$ cat config.mk
export PLATFORM = ihp-sg13g2
export DESIGN_NAME = vid_pattern_gen_flat
export DESIGN_NICKNAME = d
export VERILOG_FILES = /design/src/rtl/vid_pattern_gen_if.sv /design/src/rtl/vid_pattern_gen.sv /design/src/flat_wrapper.sv
export SDC_FILE = /design/constraint.sdc
export NUM_CORES = 1
export LEC_CHECK = 0
export ABC_AREA = 1
export BUFFER_PORTS_ARGS = -buffer_cell sg13g2_buf_2
export CORE_UTILIZATION = 33
export DETAILED_ROUTE_END_ITERATION = 7
export GPL_TIMING_DRIVEN = 0
export HOLD_SLACK_MARGIN = 0.12
export PLACE_DENSITY_LB_ADDON = 0.05
export SLEW_MARGIN = 20
export SYNTH_ARGS = -nofsm -noshare
export SYNTH_HDL_FRONTEND = slang
export SYNTH_SLANG_ARGS = --single-unit
$ cat constraint.sdc
create_clock -name pclk -period 1.4 [get_ports pclk]
set_input_delay 0 -clock pclk [delete_from_list [all_inputs] [get_ports pclk]]
set_output_delay 0 -clock pclk [all_outputs]
set_load 0.1 [all_outputs]
$ cat src/rtl/vid_pattern_gen_if.sv
// vid_pattern_gen_if: video timing and pixel bus from the pattern source to the linebuffer writer
interface vid_pattern_gen_if;
    logic        vsync;
    logic        hsync;
    logic        vde;
    logic [7:0]  o_data;
    logic        frame_start;
    logic [15:0] frame_count;

    modport master (
        output vsync, hsync, vde, o_data, frame_start, frame_count
    );

    modport slave (
        input vsync, hsync, vde, o_data, frame_start, frame_count
    );
endinterface

$ cat src/rtl/vid_pattern_gen.sv
// vid_pattern_gen: synthetic video source with frame-synchronous pattern select and run control
module vid_pattern_gen #(
    parameter int unsigned H_ACTIVE    = 640,
    parameter int unsigned H_FP        = 16,
    parameter int unsigned H_SYNC      = 96,
    parameter int unsigned H_BP        = 48,
    parameter int unsigned V_ACTIVE    = 480,
    parameter int unsigned V_FP        = 10,
    parameter int unsigned V_SYNC      = 2,
    parameter int unsigned V_BP        = 33,
    parameter int unsigned CHECK_SHIFT = 3
) (
    input  logic               pclk,
    input  logic               reset_n,
    input  logic               en,
    input  logic [1:0]         mode,
    vid_pattern_gen_if.master  vid
);

    typedef enum logic {IDLE, RUN} state_t;

    localparam logic [11:0] H_TOTAL = 12'(H_ACTIVE + H_FP + H_SYNC + H_BP);
    localparam logic [11:0] V_TOTAL = 12'(V_ACTIVE + V_FP + V_SYNC + V_BP);
    localparam logic [11:0] H_ACT   = 12'(H_ACTIVE);
    localparam logic [11:0] V_ACT   = 12'(V_ACTIVE);
    localparam logic [11:0] HS_BEG  = 12'(H_ACTIVE + H_FP);
    localparam logic [11:0] HS_END  = 12'(H_ACTIVE + H_FP + H_SYNC);
    localparam logic [11:0] VS_BEG  = 12'(V_ACTIVE + V_FP);
    localparam logic [11:0] VS_END  = 12'(V_ACTIVE + V_FP + V_SYNC);

    state_t      state_q, state_d;
    logic [11:0] h_q, h_d;
    logic [11:0] v_q, v_d;
    logic [1:0]  mode_q, mode_d;
    logic [15:0] frame_count_q, frame_count_d;
    logic        vsync_q, vsync_d;
    logic        hsync_q, hsync_d;
    logic        vde_q, vde_d;
    logic [7:0]  data_q, data_d;
    logic        frame_start_q, frame_start_d;

    logic        run;
    logic        last_h;
    logic        last_v;
    logic [7:0]  pix;

    assign run    = (state_q == RUN);
    assign last_h = (h_q == H_TOTAL - 12'd1);
    assign last_v = (v_q == V_TOTAL - 12'd1);

    // Raster counters and run control; en and mode only take effect at a frame boundary
    always_comb begin
        state_d       = state_q;
        h_d           = h_q;
        v_d           = v_q;
        mode_d        = mode_q;
        frame_count_d = frame_count_q;
        if (!run) begin
            h_d = '0;
            v_d = '0;
            if (en) begin
                state_d = RUN;
                mode_d  = mode;
            end
        end else if (!last_h) begin
            h_d = h_q + 12'd1;
        end else if (!last_v) begin
            h_d = '0;
            v_d = v_q + 12'd1;
        end else begin
            h_d           = '0;
            v_d           = '0;
            frame_count_d = frame_count_q + 16'd1;
            if (en) begin
                mode_d = mode;
            end else begin
                state_d = IDLE;
            end
        end
    end

    // Timing and pixel decode from the current raster position; idle forces blanking values
    always_comb begin
        vde_d         = run && (h_q < H_ACT) && (v_q < V_ACT);
        hsync_d       = !(run && (h_q >= HS_BEG) && (h_q < HS_END));
        vsync_d       = run && (v_q >= VS_BEG) && (v_q < VS_END);
        frame_start_d = run && (h_q == 12'd0) && (v_q == 12'd0);
        pix = (mode_q == 2'd0) ? h_q[7:0] :
              (mode_q == 2'd1) ? v_q[7:0] :
              (mode_q == 2'd2) ? {8{h_q[CHECK_SHIFT] ^ v_q[CHECK_SHIFT]}} :
                                 frame_count_q[7:0];
        data_d = vde_d ? pix : 8'h00;
    end

    // State, counters and one register stage on every output so all outputs stay aligned
    always_ff @(posedge pclk or negedge reset_n) begin
        if (!reset_n) begin
            state_q       <= IDLE;
            h_q           <= '0;
            v_q           <= '0;
            mode_q        <= '0;
            frame_count_q <= '0;
            vsync_q       <= 1'b0;
            hsync_q       <= 1'b1;
            vde_q         <= 1'b0;
            data_q        <= 8'h00;
            frame_start_q <= 1'b0;
        end else begin
            state_q       <= state_d;
            h_q           <= h_d;
            v_q           <= v_d;
            mode_q        <= mode_d;
            frame_count_q <= frame_count_d;
            vsync_q       <= vsync_d;
            hsync_q       <= hsync_d;
            vde_q         <= vde_d;
            data_q        <= data_d;
            frame_start_q <= frame_start_d;
        end
    end

    assign vid.vsync       = vsync_q;
    assign vid.hsync       = hsync_q;
    assign vid.vde         = vde_q;
    assign vid.o_data      = data_q;
    assign vid.frame_start = frame_start_q;
    assign vid.frame_count = frame_count_q;

endmodule

$ cat src/flat_wrapper.sv
// flat-port wrapper written by rule: the top's interface ports become plain ports
module vid_pattern_gen_flat 
#(
    parameter int unsigned H_ACTIVE    = 640,
    parameter int unsigned H_FP        = 16,
    parameter int unsigned H_SYNC      = 96,
    parameter int unsigned H_BP        = 48,
    parameter int unsigned V_ACTIVE    = 480,
    parameter int unsigned V_FP        = 10,
    parameter int unsigned V_SYNC      = 2,
    parameter int unsigned V_BP        = 33,
    parameter int unsigned CHECK_SHIFT = 3
)
  (pclk, reset_n, en, mode, vid_vsync, vid_hsync, vid_vde, vid_o_data, vid_frame_start, vid_frame_count);
  vid_pattern_gen_if vid_i ();
  input  logic pclk;
  input  logic reset_n;
  input  logic en;
  input  logic [1:0] mode;
  output wire logic [$bits(vid_i.vsync)-1:0] vid_vsync;
  output wire logic [$bits(vid_i.hsync)-1:0] vid_hsync;
  output wire logic [$bits(vid_i.vde)-1:0] vid_vde;
  output wire logic [$bits(vid_i.o_data)-1:0] vid_o_data;
  output wire logic [$bits(vid_i.frame_start)-1:0] vid_frame_start;
  output wire logic [$bits(vid_i.frame_count)-1:0] vid_frame_count;
  assign vid_vsync = vid_i.vsync;
  assign vid_hsync = vid_i.hsync;
  assign vid_vde = vid_i.vde;
  assign vid_o_data = vid_i.o_data;
  assign vid_frame_start = vid_i.frame_start;
  assign vid_frame_count = vid_i.frame_count;
  vid_pattern_gen #(.H_ACTIVE(H_ACTIVE), .H_FP(H_FP), .H_SYNC(H_SYNC), .H_BP(H_BP), .V_ACTIVE(V_ACTIVE), .V_FP(V_FP), .V_SYNC(V_SYNC), .V_BP(V_BP), .CHECK_SHIFT(CHECK_SHIFT)) u_core (.pclk(pclk), .reset_n(reset_n), .en(en), .mode(mode), .vid(vid_i));
endmodule
==> key figures, run 1 <==
Power
  • Max VDD drop: 5.13 mV
  • Cell Pwr Density: 475 mW/mm2
  • Leak: 529 nW

Critical path
  • Max Fanout on Critical Path: 4
  • FF-to-FF Start: u_core.h_q[2]$_DFF_PN0_
  • Critical path capture point type: flip-flop
  • Critical path's slowest cell: dfrbpq_2
  • Levels on crit path: 9
  • Critical Path AT: 1.52 ns
  • CP Buf/Inv Count: 2
  • Startpoint types: flip-flop
  • Crit-path max cell delay: 0.20 ns
  • CP Class: flip-flop to flip-flop
  • Reg2Reg Depth: 9
  • CP cell instances: inv_2 -> nor3_2 -> nand3_1 -> nor2_2 -> nand4_1 -> buf_2 -> nor3_2 -> nand3_1 -> xnor2_1
  • Reg2Reg Setup Slack: -0.0006 ns
  • RR Endpoint: u_core.vid.frame_count[14]$_DFFE_PN0P_
  • Crit path max-delay family: simple AND/OR/NAND/NOR gates
  • CP required: 1.52 ns

Synthesis
  • Cell taking the most area after synthesis: dfrbpq_1
  • Ys Warns: 1
  • Mean Syn Cell Area: 15.9 um2
  • Flops & latches, synth: 55
  • Synth area leaders: dfrbpq_1 56%, nor2_1 9.8%, nor3_1 4.9%
  • Count of cell types in the netlist: 24
  • Post-synthesis net count: 306
  • Synth Instances: 301
  • Top-area cell type share of the netlist area: 56.2%
  • Main synth FF type: dfrbpq_1
  • Post-synthesis cell area: 0.00479 mm2
  • Seq/Total Area, Yosys: 56.2%

Routing
  • DR pass1 iterations: 4
  • Via density: 5.56
  • Antenna Nets Post-Route: 0
  • Residual DRC: 0
  • Drt total wl: 9280 um
  • Wire length per cell: 23.1 um
  • Initial drt markers: 107
  • DR vias: 2235

Worst hold path
  • Type of the tightest min-delay check: primary input to async pin

Final layout
  • Area of the multi-input gates: 0.00190 mm2
  • Fillers: 926
  • Nets: 402
  • Ant diodes: 0
  • Post-Layout Cell Count: roughly 400
  • Share of post-route cells with drive strength above 1: 25.4%
  • Register area: 0.00273 mm2
  • Area growth, synth to finish: 21.2%
  • Util after Layout: 41.3%

STA
  • Fin Clk Skew: 0.00495 ns
  • Post-layout min period: 1.40 ns
  • Final worst slack: -0.000567 ns
  • Fin. Hold Viols: 0
  • # setup viols final: 1
  • Max-fanout violation count: 0
  • Max-slew violation count: 0
  • Fmax: roughly 700 MHz
  • RSZ-0062 raised after global routing: true
  • Worst Tran Pin Value: 0.466 ns
  • Max transition margin: 81.4%
  • Final Cycle Share: 100%

Global routing
  • Largest net degree at the start of global routing: 9
  • Grt Metal2 use: 13.0%
  • Metal4 Track Usage GR: 0%
  • Top Usage Layer GRT: Metal2
  • Grt ovf: 0
  • Metal3 Usage GRT: under 10%
  • Total track usage: around 5.4%
  • First-pass GRT wire length: 14600 um
  • Vias in the first global route: 2376
  • Initial antenna violation count: 0

Place
  • Detail Placement HPWL: 6800 um
  • I/O Buffers: 32
  • GPL Wtd Cong: 0.462
  • Placed Cells: 344

Die
  • Ports: 33
  • Tap cells: 0
  • Cell Rows: 31
  • Die Height: 156 um
  • Die W: 156 um
  • Die area: 0.0242 mm2
  • Starting density of the core: 34.1%
  • Core area: around 0.014 mm2

Clock network
  • Sink Count: 55
  • TritonCTS buffer count: 9
  • H-tree depth: 3
  • Root Driver: buf_4
  • Clock transition at path regs: 0.05 ns
  • CTS tree: built
  • Worst skew pair latency: 0.24 ns
  • Max clock buf depth: 2

Outcome
  • Failing checks: negative setup slack
  • Status: complete, but fails checks

Flow run
  • Max_cap viols: 0
-- area by class of cell --
type | instances | share of cell area [%]
Buffer | 1 | 0.125
Clock buffer | 15 | 3.00
Clock inverter | 1 | 0.0937
Inverter | 45 | 4.56
Multi-Input combinational cell | 200 | 32.7
Sequential cell | 55 | 47.0
Timing Repair Buffer | 85 | 12.5
-- worst reg2reg max path: stages (launching register included) --
cell	delay, ns
dfrbpq_2	0.20
inv_2	0.04
nor3_2	0.14
nand3_1	0.18
nor2_2	0.11
nand4_1	0.12
buf_2	0.11
nor3_2	0.13
nand3_1	0.14
xnor2_1	0.11
-- worst max-delay path by stage --
stage,to,slack (ns),start
floorplan,u_core.vid.frame_count[14]$_DFFE_PN0P_,-0.12,u_core.vid.frame_count[2]$_DFFE_PN0P_
global placement,u_core.vid.frame_count[14]$_DFFE_PN0P_,-0.37,u_core.h_q[0]$_DFF_PN0_
detailed placement,u_core.vid.frame_count[14]$_DFFE_PN0P_,-0.39,u_core.h_q[0]$_DFF_PN0_
CTS,u_core.h_q[11]$_DFF_PN0_,-0.003,u_core.h_q[1]$_DFF_PN0_
global route,u_core.vid.frame_count[14]$_DFFE_PN0P_,-0.10,u_core.h_q[2]$_DFF_PN0_
finish,u_core.vid.frame_count[14]$_DFFE_PN0P_,-0.0006,u_core.h_q[2]$_DFF_PN0_
-- metrics by stage --
stage | setup TNS (ns) | power (mW) | hold slack (ns) | setup WS, ns | cell area, um2
floorplan | -0.300 | 2.12 | 0.0968 | -0.117 | 4810
CTS | -0.00384 | 2.79 | 0.287 | -0.00294 | 5560
detailed placement | -2.61 | 2.15 | 0.178 | -0.386 | 5180
global placement | -2.54 | 2.15 | 0.176 | -0.372 | 5100
finish | -0.000567 | 2.76 | 0.274 | -0.000567 | 5810
global route | -0.603 | 2.85 | 0.295 | -0.104 | 5810
-- cell families after synthesis --
| kind of cell | after synthesis | synth area share [%] |
|---|---|---|
| DFF | 55 | 56.2 |
| and+or+nand+nor | 171 | 30.7 |
| AOI/OAI and AO/OA | 13 | 2.69 |
| muxes | 1 | 0.379 |
| xor gates and xnor gates | 15 | 4.54 |
| buffers and inverters | 46 | 5.45 |
-- where the power goes --
group / switching [mW] / internal [mW]
clock network: 0.343 / 0.287
registers: 0 / 2.09
logic: 0.0244 / 0.0115
total: 0.367 / 2.39
-- state kept, by name, indices dropped and copies added (netlist names) --
register,flops
u_core.vid.vsync,1
u_core.mode_q,2
u_core.vid.vde,1
u_core.vid.frame_count,16
u_core.run,1
u_core.vid.o_data,8
u_core.vid.frame_start,1
u_core.v_q,12
u_core.h_q,12
u_core.vid.hsync,1
-- cell usage after synthesis, types with 5 or more instances --
| library cell | count |
|---|---|
| nand2_1 | 22 |
| nor2b_1 | 10 |
| nor2_1 | 65 |
| dfrbpq_1 | 55 |
| inv_1 | 40 |
| nor4_1 | 15 |
| inv_2 | 5 |
| nand3_1 | 13 |
| xnor2_1 | 13 |
| a21oi_1 | 7 |
| nor3_1 | 26 |
-- placed cells by master (no fill, tap or decap), types with 3 or more instances in the layout --
cell and count:
a21oi_1 7, nor3_1 24, dfrbpq_1 36, dlygate4sd3_1 3, nor2b_1 10, nand4_1 4
nand2_1 16, inv_2 8, buf_4 9, inv_1 37, nor3_2 5, dfrbpq_2 19
buf_2 36, nand3_1 13, nor2_1 57, o21ai_1 4, nor4_1 15, nor2_2 12
xnor2_1 13, buf_1 52, nand2_2 10
-- metal layers --
metal	vias up	wire length, um
Metal5	-	0
Metal4	0	124
Metal3	24	4320
Metal2	994	4840
Metal1	1217	-
-- timing repair --
| item | in CTS | in global routing |
|---|---|---|
| cloned | 0 | 0 |
| endpoints found under the setup margin | 20 | 23 |
| resized for setup | 12 | 25 |
| setup buffers | 51 | 24 |
| hold buffers | 3 | 0 |
| endpoints found under the hold margin | 3 | 0 |
| pin swaps | 8 | 20 |
(Power assumes the default switching activity.)
==> inputs of run 2 (changes only) <==
CAP_MARGIN = 20   (was not set)
PLACE_DENSITY = 0.54   (was not set)
PLACE_DENSITY_LB_ADDON = not set   (was 0.05)
==> run 2 against run 1 <==
Net effect:
- the run now ends clean
- cell area fell by 0.34%
- count of clock-buffer cells in the layout did not move
- die area did not move
- non-clock buffer count fell by 5
- setup slack improved by 0.0070 ns
- critical path depth fell by 1
- maximum frequency rose by 0.50%
- sequential share of layout area rose by 0.29 points
- clock skew rose by 0.0079 ns
- register-to-register slack barely moved
- global-route usage fell by 0.22 points
- highest routed layer unchanged
==> key figures, run 2 (synthesized netlist as in run 1, its figures left out) <==
Die
  • Cell Rows: 31 (unchanged)
  • Die area: 0.0242 mm2 (unchanged)
  • Starting density of the core: 34.1% (unchanged)
  • Ports: 33 (unchanged)
  • Die Height: 156 um (unchanged)
  • Core area: 0.0141 mm2 (unchanged)
  • Die W: 156 um (unchanged)
  • Tap cells: 0 (unchanged)

Final layout
  • Area growth, synth to finish: 20.8% (was 21.2%)
  • Ant diodes: 0 (unchanged)
  • Max reg flops: 16 (unchanged)
  • Share of post-route cells with drive strength above 1: 27.0% (was 25.4%)
  • Nets: 397 (was 402)
  • Most common cell after layout, fill and taps aside: nor2_1 (unchanged)
  • Final instance area: 0.00579 mm2 (was 0.00581 mm2)
  • Most frequent cells in the layout: 57 x nor2_1, 48 x buf_1, 36 x inv_1, 34 x buf_2, 32 x dfrbpq_1 (was 57 x nor2_1, 52 x buf_1, 37 x inv_1, 36 x buf_2, 36 x dfrbpq_1)
  • Post-Layout Cell Count: 397 (was 402)
  • Util after Layout: 41.2% (was 41.3%)

Clock network
  • Sink Count: 55 (unchanged)
  • Worst skew pair latency: 0.24 ns (about the same)
  • CTS tree: built (unchanged)
  • Clock transition at path regs: 0.06 ns (was 0.05 ns)
  • Root Driver: buf_4 (unchanged)
  • Max clock buf depth: 2 (unchanged)
  • H-tree depth: 3 (unchanged)
  • TritonCTS buffer count: 9 (unchanged)

STA
  • Hold slack: 0.285 ns (was 0.274 ns)
  • Max-fanout violation count: 0 (unchanged)
  • Worst Tran Pin Value: 0.475 ns (was 0.466 ns)
  • Max transition margin: 81.0% (was 81.4%)
  • Final Cycle Share: 99.5% (was 100%)
  • Fin. Hold Viols: 0 (unchanged)
  • Max-slew violation count: 0 (unchanged)
  • # setup viols final: 0 (was 1)
  • Fmax: 718 MHz (was 714 MHz)
  • TNS Setup: 0 ns (was -0.000567 ns)
  • Fin Clk Skew: 0.0129 ns (was 0.00495 ns)
  • RSZ-0062 raised after global routing: true (unchanged)
  • Post-layout min period: 1.39 ns (was 1.40 ns)
  • Final worst slack: 0.00641 ns (was -0.000567 ns)

Critical path
  • CP Class: flip-flop to flip-flop (unchanged)
  • Critical Path AT: 1.51 ns (was 1.52 ns)
  • FF-to-FF Start: u_core.h_q[3]$_DFF_PN0_ (was u_core.h_q[2]$_DFF_PN0_)
  • Critical Path Start: u_core.h_q[3]$_DFF_PN0_ (was u_core.h_q[2]$_DFF_PN0_)
  • Critical path capture point type: flip-flop (unchanged)
  • Reg2Reg Setup Slack: 0.006 ns (was -0.0006 ns)
  • CP required: 1.52 ns (about the same)
  • Max Fanout on Critical Path: 3 (was 4)
  • Startpoint types: flip-flop (unchanged)

Routing
  • Initial drt markers: 67 (was 107)
  • DR pass1 iterations: 4 (unchanged)
  • Residual DRC: 0 (unchanged)
  • Drt total wl: 8780 um (was 9280 um)
  • DR vias: 2199 (was 2235)
  • Wire length per cell: 22.1 um (was 23.1 um)
  • Antenna Nets Post-Route: 0 (unchanged)
  • Via density: 5.54 (was 5.56)

Global routing
  • Largest net degree at the start of global routing: 9 (unchanged)
  • Top Usage Layer GRT: Metal2 (unchanged)
  • Metal3 Usage GRT: 8.01% (was 8.95%)
  • First-pass GRT wire length: 14000 um (was 14600 um)
  • Total track usage: 5.15% (was 5.37%)
  • Grt ovf: 0 (unchanged)
  • Initial antenna violation count: 0 (unchanged)
  • Metal4 Track Usage GR: 0% (unchanged)
  • Grt Metal2 use: 13.2% (was 13.0%)
  • Vias in the first global route: 2248 (was 2376)

Flow run
  • Max_cap viols: 0 (unchanged)

Place
  • I/O Buffers: 32 (unchanged)
  • GPL Wtd Cong: 0.443 (was 0.462)
  • Detail Placement HPWL: 6530 um (was 6800 um)
  • Cell Area, Placed: 0.00518 mm2 (unchanged)
  • Post-place setup slack: -0.379 ns (was -0.386 ns)
  • Placed Cells: 344 (unchanged)

Worst hold path
  • Type of the tightest min-delay check: flip-flop to flip-flop (was primary input to async pin)
  • Hold_sp: u_core.vid.frame_count[15]$_DFFE_PN0P_

Power
  • Max VDD drop: 9.21 mV (was 5.13 mV)
  • Tot Pwr: 2.76 mW (about the same)
  • Leak: 535 nW (was 529 nW)
  • Cell Pwr Density: 477 mW/mm2 (was 475 mW/mm2)

Outcome
  • Status: completed (was complete, but fails checks)
run 2: changes by cell type in the layout (fill, tap and decap cells not counted), sizes merged:
| cell | previous run | this run |
|---|---|---|
| dlygate4sd3 | 3 | 4 |
| buf | 98 | 92 |
run 2: final cells by class:
cell class              instances  area (um2)
clock inverters                 1        5.44
flip-flops and latches         55        2740
repair buffers                 80         686
fillers                       897        8270
multi-input cells             200        1910
clock buffers                  15         174
inverters                      45         267
plain buffers                   1        7.26
run 2: final timing paths:
path                                                           to  cells after the start
max                        u_core.vid.frame_count[14]$_DFFE_PN0P_                      8
min                        u_core.vid.frame_count[15]$_DFFE_PN0P_                      1
max reg2reg                u_core.vid.frame_count[14]$_DFFE_PN0P_                      8
min reg2reg                u_core.vid.frame_count[15]$_DFFE_PN0P_                      1
max in group asynchronous            u_core.mode_q[1]$_DFFE_PN0P_                      5
min in group asynchronous   u_core.vid.frame_count[4]$_DFFE_PN0P_                      3
run 2: where the power goes:
group          switching [mW]  internal [mW]
clock network           0.343          0.287
registers                   0           2.09
logic                  0.0242         0.0130
total                   0.367           2.39
run 2: critical path, stage by stage (launching register included):
cell and delay [ns]:
dfrbpq_2 0.20, inv_2 0.04, nor3_2 0.14, nand3_1 0.17, nor2_2 0.12, nand4_1 0.18
nor3_2 0.15, nand3_1 0.15, xnor2_1 0.12
run 2: routing by layer:
metal / vias to the layer above / share of wire, % / routed length, um
Metal1: 1210 / - / -
Metal2: 970 / 55 / 4840
Metal3: 19 / 43 / 3820
Metal4: 0 / 1.4 / 120
Metal5: - / 0 / 0
run 2: repair_timing:
action,4_1_cts,5_1_grt
endpoints found under the hold margin,4,0
pin swaps,9,14
setup buffers,12,21
endpoints found under the setup margin,16,18
hold buffers,4,0
gates resized for setup,20,22
